$ cat src/rtl/blink_pkg.sv
// Shared types and elaboration helpers for the LED fader path.
// Holds the fader state encoding and the ramp step divider calculation.
package blink_pkg;

  typedef enum logic [1:0] {
    OFF       = 2'd0,
    RAMP_UP   = 2'd1,
    ON        = 2'd2,
    RAMP_DOWN = 2'd3
  } fader_state_t;

  localparam int unsigned PWM_BITS_MIN = 2;
  localparam int unsigned PWM_BITS_MAX = 12;

  // Cycles per brightness step; never below 1 so very fast ramps still advance.
  function automatic longint unsigned step_div(input longint unsigned freq,
                                               input longint unsigned ramp_ms,
                                               input int unsigned pwm_bits);
    longint unsigned prod;
    prod = (freq / 64'd1000) * ramp_ms;
    prod = prod >> pwm_bits;
    return (prod == 64'd0) ? 64'd1 : prod;
  endfunction

endpackage

$ cat src/rtl/pwm_gen.sv
// PWM output stage: free-running period counter, duty latch and output register.
// Duty is taken from level_i only at the period boundary so a period is never split.
module pwm_gen #(
  parameter int unsigned PWM_BITS = 8
) (
  input  logic                clk_i,
  input  logic                rst_i,
  input  logic [PWM_BITS-1:0] level_i,
  output logic                pwm_o
);

  localparam logic [PWM_BITS-1:0] CNT_LAST = {{(PWM_BITS-1){1'b1}}, 1'b0};

  logic [PWM_BITS-1:0] cnt_q, cnt_d;
  logic [PWM_BITS-1:0] duty_q, duty_d;
  logic                pwm_q, pwm_d;

  always_comb begin
    cnt_d  = cnt_q + {{(PWM_BITS-1){1'b0}}, 1'b1};
    duty_d = duty_q;
    pwm_d  = (cnt_q < duty_q);
    if (cnt_q == CNT_LAST) begin
      cnt_d  = '0;
      duty_d = level_i;
    end
  end

  always_ff @(posedge clk_i) begin
    if (rst_i) begin
      cnt_q  <= '0;
      duty_q <= '0;
      pwm_q  <= 1'b0;
    end else begin
      cnt_q  <= cnt_d;
      duty_q <= duty_d;
      pwm_q  <= pwm_d;
    end
  end

  assign pwm_o = pwm_q;

endmodule

$ cat src/rtl/led_fader.sv
// Breathing LED driver: ramps brightness linearly toward the Blink level and drives a PWM pin.
//
// state     | meaning
// OFF       | level at 0, input low, idle
// RAMP_UP   | level climbing one step per STEP_DIV cycles
// ON        | level at MAX, input high, idle
// RAMP_DOWN | level falling one step per STEP_DIV cycles
module led_fader
  import blink_pkg::*;
#(
  parameter int unsigned FREQ     = 50_000_000,
  parameter int unsigned RAMP_MS  = 250,
  parameter int unsigned PWM_BITS = 8
) (
  input  logic                clk_i,
  input  logic                rst_i,
  input  logic                led_i,
  output logic                led_o,
  output logic [PWM_BITS-1:0] level_o,
  output logic                busy_o
);

  localparam longint unsigned STEP_DIV = step_div(64'(FREQ), 64'(RAMP_MS), PWM_BITS);
  localparam int unsigned     PRESC_W  = (STEP_DIV > 64'd1) ? $clog2(STEP_DIV) : 1;
  localparam logic [PRESC_W-1:0]  PRESC_LAST = PRESC_W'(STEP_DIV - 64'd1);
  localparam logic [PWM_BITS-1:0] LEVEL_MAX  = '1;
  localparam logic [PWM_BITS-1:0] LEVEL_ONE  = {{(PWM_BITS-1){1'b0}}, 1'b1};

  if (FREQ == 0) begin : g_bad_freq
    $error("led_fader: FREQ must be nonzero");
  end
  if (RAMP_MS == 0) begin : g_bad_ramp
    $error("led_fader: RAMP_MS must be nonzero");
  end
  if (PWM_BITS < PWM_BITS_MIN || PWM_BITS > PWM_BITS_MAX) begin : g_bad_bits
    $error("led_fader: PWM_BITS must be within 2..12");
  end

  fader_state_t        state_q, state_d;
  logic                led_q, led_d;
  logic [PWM_BITS-1:0] level_q, level_d;
  logic [PRESC_W-1:0]  presc_q, presc_d;
  logic                busy_q, busy_d;
  logic                step;

  always_comb begin
    led_d   = led_i;
    state_d = state_q;
    level_d = level_q;
    presc_d = '0;
    step    = (presc_q == PRESC_LAST);

    // A reversal wins over a coincident step; that step is simply dropped.
    unique case (state_q)
      OFF: begin
        if (led_q) state_d = RAMP_UP;
      end
      RAMP_UP: begin
        if (!led_q) begin
          state_d = RAMP_DOWN;
        end else if (step) begin
          if (level_q != LEVEL_MAX) level_d = level_q + LEVEL_ONE;
          if (level_q >= LEVEL_MAX - LEVEL_ONE) state_d = ON;
        end
      end
      ON: begin
        if (!led_q) state_d = RAMP_DOWN;
      end
      RAMP_DOWN: begin
        if (led_q) begin
          state_d = RAMP_UP;
        end else if (step) begin
          if (level_q != '0) level_d = level_q - LEVEL_ONE;
          if (level_q <= LEVEL_ONE) state_d = OFF;
        end
      end
      default: state_d = OFF;
    endcase

    if ((state_d == state_q) && (state_q == RAMP_UP || state_q == RAMP_DOWN)) begin
      presc_d = step ? '0 : presc_q + PRESC_W'(1);
    end

    busy_d = (state_d == RAMP_UP) || (state_d == RAMP_DOWN);
  end

  always_ff @(posedge clk_i) begin
    if (rst_i) begin
      state_q <= OFF;
      led_q   <= 1'b0;
      level_q <= '0;
      presc_q <= '0;
      busy_q  <= 1'b0;
    end else begin
      state_q <= state_d;
      led_q   <= led_d;
      level_q <= level_d;
      presc_q <= presc_d;
      busy_q  <= busy_d;
    end
  end

  pwm_gen #(
    .PWM_BITS(PWM_BITS)
  ) u_pwm_gen (
    .clk_i  (clk_i),
    .rst_i  (rst_i),
    .level_i(level_q),
    .pwm_o  (led_o)
  );

  assign level_o = level_q;
  assign busy_o  = busy_q;

endmodule
$ cat config.mk
export PLATFORM = asap7
export DESIGN_NAME = led_fader
export DESIGN_NICKNAME = d
export VERILOG_FILES = /design/src/rtl/blink_pkg.sv /design/src/rtl/pwm_gen.sv /design/src/rtl/led_fader.sv
export SDC_FILE = /design/constraint.sdc
export NUM_CORES = 1
export LEC_CHECK = 0
export BUFFER_PORTS_ARGS = -buffer_cell BUFx2_ASAP7_75t_R
export CAP_MARGIN = 10
export CORE_MARGIN = 1
export CORE_UTILIZATION = 45
export CORNER = TC
export CTS_CLUSTER_DIAMETER = 40
export DETAILED_ROUTE_END_ITERATION = 7
export PLACE_DENSITY = 0.64
export RECOVER_POWER = 25
export SLEW_MARGIN = 20
export SYNTH_ARGS = -nofsm -noshare
export SYNTH_HDL_FRONTEND = slang
export SYNTH_SLANG_ARGS = --single-unit
$ cat constraint.sdc
# times in ps, capacitances in fF
create_clock -name clk_i -period 270 [get_ports clk_i]
set_input_delay 40.5 -clock clk_i [delete_from_list [all_inputs] [get_ports clk_i]]
set_output_delay 40.5 -clock clk_i [all_outputs]
set_load 3 [all_outputs]
==> qor.yml, run 1 <==
status: "finished with violations"
violations: "setup timing"
core_um2: 75.1
clock.fmax_mhz: 3650
seq_area_um2: 12.8
slowest_delay_ps: 65
rsz0062_at_grt: "true"
area_growth_pct: 21.1
grt_pass1_wl_um: 991
clock_skew_ps: 5.69
gp_congestion: 0.580
critPathKind: "register to register"
cts_tree: "done"
num_vias: 2514
cp-end-kind: "register"
clockBufferDepth: 2
drive_gt1_frac: 0.409
powerDensity_nw_per_um2: 7920
ir_drop_mv: 2.44
cp_max_fo: 5
timing.final.crit_share: 1.01
synth_cell_types: 37
worstPathArrival_ps: 318
detail-route-antenna-nets: 0
grtUsageTotal: 0.0664
synthAdderAreaFrac: 0.00382
tns_ps: -3.73
die_area_um2: 115
fin_util: 0.554
synth_area_leader_cell: "DFFHQNx1"
power_leakage_nw: 44.2
dominantRegCellSynth: "DFFHQNx1"
finalInstanceArea_um2: 41.6
maxSlewHeadroom: 0.760
synth_xor_area_frac: 0.0420
setup_ws_ps: -3.73
hpwl_um: 452
cp_num_buf_inv: 0
multi_input_area_um2: 19.6
rows: 32
antenna_cells: 0
m3WireLength_um: 309
pin_count: 13
cts_inserted_buffers: 5
cts.sinks: 44
start_util: 0.458
reg2reg_slack_ps: -4
critPathLaunchType: "register"
holdCritPathClass: "primary input to register"
ys_ff_latch: 44
drv_cap: 0
viasPerCell: 6.50
synth_common_cells: "DFFHQNx1, AND3x1, NAND2x1"
drtIter0Drc: 39
synth_area_leaders: "DFFHQNx1, AND3x1, NAND2x1"
drc_errors: 0
crit_chain: "OR5x1 -> OR4x2 -> OR3x1 -> XOR2x2 -> AND2x4"
ys_seq_area_frac: 0.373
synth_top_area_share: 0.373
fp.dieW_um: 10.7
yosysWarnings: 1
hold_viol: 0
synth_comb_area_leader: "simple AND/OR/NAND/NOR gates"
crit_family: "simple AND/OR/NAND/NOR gates"
syn_nets: 265
drtPass1Iterations: 4
die_h_um: 10.7
fillers: 415
dpl_cell_area_um2: 40.2
netlist_area_um2: 34.4
drt-m2-wl_um: 255
clk_latency_ps: 56
clkSlewWorstSetupHoldPaths_ps: 43
wl_m4_um: 42
h-tree-depth: 2
tightest_slew_ps: 76.8
dp_cells: 369
syn_area_per_cell_um2: 0.131
slew_viol_final: 0
synth.most_common_cell: "DFFHQNx1"
min_period_ps: 274
postSynthCellCount: 262
slowest_stage: "DFFHQNx1"
routed_wl_um: 614
routedWlPerCell_um: 1.59
gr-total-overflow: 0
root_buffer: "BUFx2"
io_buffers: 12
final_cells: 387
final_nets: 325
setup_viol: 1
synth_compound_area_frac: 0.189
worst_ep_required_time_ps: 315
grt_pass1_vias: 2312
synthArstFlopShare: 0
synth_simple_gate_area_frac: 0.331
grt_max_degree: 20
==> worst register-to-register path, stage by stage, from the launching register on <==
cell      delay, ps
DFFHQNx1         65
OR5x1            54
OR4x2            55
OR3x1            35
XOR2x2           35
AND2x4           18
==> per-stage QoR <==
step / hold WS [ps] / power [W] / worst slack [ps]
2_1_floorplan: 46.5 / 0.000236 / -18.2
3_3_place_gp: 63.2 / 0.000243 / 1.55
3_5_place_dp: 63.5 / 0.000244 / 0.212
4_1_cts: 0.866 / 0.000333 / -3.15
5_1_grt: 0.175 / 0.000338 / -9.59
6_report: 0.956 / 0.000330 / -3.73
==> cell usage in the layout, fill, tap and decap left out, types with 5 or more instances in the layout <==
master / instances
NAND2x1: 23
OR4x1: 9
NOR2x1: 10
BUFx3: 45
AND3x1: 27
AO21x1: 7
BUFx2: 23
INVx1: 22
OR2x2: 8
OR3x1: 14
DFFHQNx1: 44
OA211x2: 13
OAI21x1: 5
AND4x1: 5
OA21x2: 5
AND2x2: 11
XNOR2x2: 5
==> path summary, 6_finish.rpt <==
check,startpoint,end,cells after the start
setup / recovery,presc_q[4],presc_q[15],5
hold / removal,rst_i,busy_o,2
setup reg to reg,presc_q[4],presc_q[15],5
hold reg to reg,u_pwm_gen.cnt_q[0],u_pwm_gen.cnt_q[0],1
==> registers in the layout, summed over array words and instances (netlist names) <==
name / cells
level_o: 8
state_q: 1
presc_q: 16
u_pwm_gen.cnt_q: 8
u_pwm_gen.duty_q: 8
u_pwm_gen.pwm_o: 1
busy_o: 1
led_q: 1
==> where the power goes <==
part            total, W  leakage [nW]  switching [W]  internal (W)
sequential      0.000198          9.66     0.00000315      0.000195
clock          0.0000956         0.682      0.0000658     0.0000297
combinational  0.0000356          33.9      0.0000178     0.0000177
==> area by class of cell <==
type,instances,share of cell area
clock inverter,2,0.00420
inverter,23,0.0245
tap,64,0.0448
clock buffer,6,0.0116
multi-input combinational,182,0.470
timing repair buffer,66,0.137
sequential,44,0.308
==> per-layer routing <==
metal  global-route usage  share of wire  vias up
M1                      -              -     1054
M2                  0.149           0.42     1354
M3                  0.140           0.50       97
M4                 0.0197          0.068        9
M5                 0.0130          0.011        0
M6                      0              0        0
M7                      0              0        -
==> timing repair <==
action,4_1_cts,5_1_grt
gates cloned,0,1
hold buffers,1,0
setup buffers,5,3
gates resized for setup,0,2
pin swaps,4,3
hold endpoints to repair,1,0
endpoints found under the setup margin,2,8
==> cell families (layout without fill, tap and decap cells) <==
family | Yosys count | in the layout
simple gates | 121 | 121
compound gates | 51 | 51
flops | 44 | 44
buf+inv | 36 | 97
xor+xnor | 9 | 9
fa+ha+maj | 1 | 1
Power figures use the tool's default switching activity.
==> run 2: changes to the inputs <==
Settings changed: ABC_AREA from default to 1.
==> qor.yml, run 2 <==
status: "complete, no violations"
tightest_slew_ps: 80.9
final_nets: 373
clockBufferDepth: 2
critPathLaunchType: "register"
viasPerCell: 5.82
finalInstanceArea_um2: 47.0
maxSlewHeadroom: 0.747
routed_wl_um: 631
dpl_cell_area_um2: 45.8
slew_viol_final: 0
netlist_area_um2: 40.3
drtIter0Drc: 34
setup_viol: 0
gp_congestion: 0.535
area_growth_pct: 16.7
synth_cell_types: 30
worstPathArrival_ps: 310
synth_area_leader_cell: "DFFHQNx1"
cts.sinks: 44
hold_viol: 0
timing.final.crit_share: 0.985
start_util: 0.467
critPathKind: "register to register"
seq_area_um2: 12.8
fp.dieW_um: 11.5
detail-route-antenna-nets: 0
cts_inserted_buffers: 5
reg2reg_slack_ps: 4
antenna_cells: 0
hpwl_um: 502
final_common_cell: "DFFHQNx1"
tns_ps: 0
clkSlewWorstSetupHoldPaths_ps: 41
drive_gt1_frac: 0.375
min_period_ps: 266
top_register: "presc_q"
drc_errors: 0
cp-end-kind: "register"
clock_skew_ps: 5.60
fillers: 468
mostFrequentLayoutCells: "DFFHQNx1, NAND2x1, BUFx3, INVx1, NOR2x1"
postSynthCellCount: 316
synth_top_area_share: 0.318
die_area_um2: 131
io_buffers: 12
gr-total-overflow: 0
ir_drop_mv: 2.86
pin_count: 13
die_h_um: 11.5
grt_max_degree: 18
powerDensity_nw_per_um2: 8730
synth_area_leaders: "DFFHQNx1, NAND2x1, NOR2x1"
synth.most_common_cell: "DFFHQNx1"
dominantRegCellSynth: "DFFHQNx1"
syn_nets: 319
cp_max_fo: 6
num_vias: 2553
synth_common_cells: "DFFHQNx1, NAND2x1, INVx1"
ys_ff_latch: 44
ys_seq_area_frac: 0.318
worst_ep_required_time_ps: 314
clock.fmax_mhz: 3760
routedWlPerCell_um: 1.44
holdCritPathClass: "primary input to register"
synthArstFlopShare: 0
drtPass1Iterations: 3
grt_pass1_vias: 2500
core_um2: 86.3
drv_cap: 0
syn_area_per_cell_um2: 0.128
power_leakage_nw: 46.4
grt_pass1_wl_um: 1080
h-tree-depth: 2
rows: 34
multi_input_area_um2: 24.8
rsz0062_at_grt: "true"
root_buffer: "BUFx2"
grtUsageTotal: 0.0620
largest_reg_flops: 16
cts_tree: "done"
yosysWarnings: 1
clk_latency_ps: 56
==> run 2: where the power goes <==
part | total [W] | switching (W) | internal, W
registers | 0.000207 | 0.00000721 | 0.000200
clock network | 0.0000980 | 0.0000641 | 0.0000339
logic | 0.000105 | 0.0000621 | 0.0000432
==> run 2: cells by family (layout without fill, tap and decap cells) <==
| logic type | Yosys count | in the layout | share of synthesized area |
|---|---|---|---|
| compound gates | 58 | 58 | 0.166 |
| xor+xnor | 20 | 20 | 0.0796 |
| buf+inv | 50 | 105 | 0.0680 |
| flops | 44 | 44 | 0.318 |
| simple gates | 144 | 144 | 0.368 |
==> run 2: timing repair <==
| item | in CTS | in global routing |
|---|---|---|
| gates resized for setup | 0 | 3 |
| endpoints found under the hold margin | 1 | 0 |
| hold buffers | 1 | 0 |
| setup buffers | 0 | 5 |
| endpoints found under the setup margin | 0 | 21 |
==> run 2: final timing paths <==
check,to,from,cells past startpoint
worst max-delay path,presc_q[8],presc_q[10],9
worst max register to register,presc_q[8],presc_q[10],9
worst min register to register,u_pwm_gen.cnt_q[6],u_pwm_gen.cnt_q[6],2
worst min-delay path,led_q,led_i,3
==> run 2: layout make-up <==
| cell class | instances | share of cell area |
|---|---|---|
| Multi-Input combinational cell | 222 | 0.527 |
| Timing Repair Buffer | 53 | 0.0980 |
| Tap cell | 68 | 0.0422 |
| Inverter | 44 | 0.0456 |
| Clock inverter | 1 | 0.00155 |
| Sequential cell | 44 | 0.273 |
| Clock buffer | 7 | 0.0127 |
==> run 2: per-stage QoR <==
step | hold WS (ps) | total power, W | util | setup slack, ps | instances
detailed placement | 64.8 | 0.000318 | 0.531 | 3.24 | 425
global route | 11.1 | 0.000423 | 0.545 | -6.36 | 439
global placement | 65.0 | 0.000319 | 0.531 | 6.61 | 425
floorplan | 47.5 | 0.000299 | - | -8.45 | 316
CTS | 13.3 | 0.000410 | 0.540 | 0.511 | 434
finish | 14.9 | 0.000411 | 0.545 | 4.07 | 439
==> run 2: critical path: stages (launching register included) <==
cell and delay (ps):
DFFHQNx1 70, NOR2x2 19, NAND2x2 21, NOR3x1 24, NAND2x2 19, NOR2x1 19
OAI21x1 23, NAND2x2 17, BUFx6f 28, NOR2x2 12
==> run 2: routing by layer <==
metal	wire length (µm)	vias up	part of all wire	track usage
M1	-	1114	-	-
M2	286	1362	0.45	0.147
M3	296	63	0.47	0.119
M4	32	14	0.051	0.0180
M5	15	0	0.024	0.0183
M6	0	0	0	0
M7	0	-	0	0
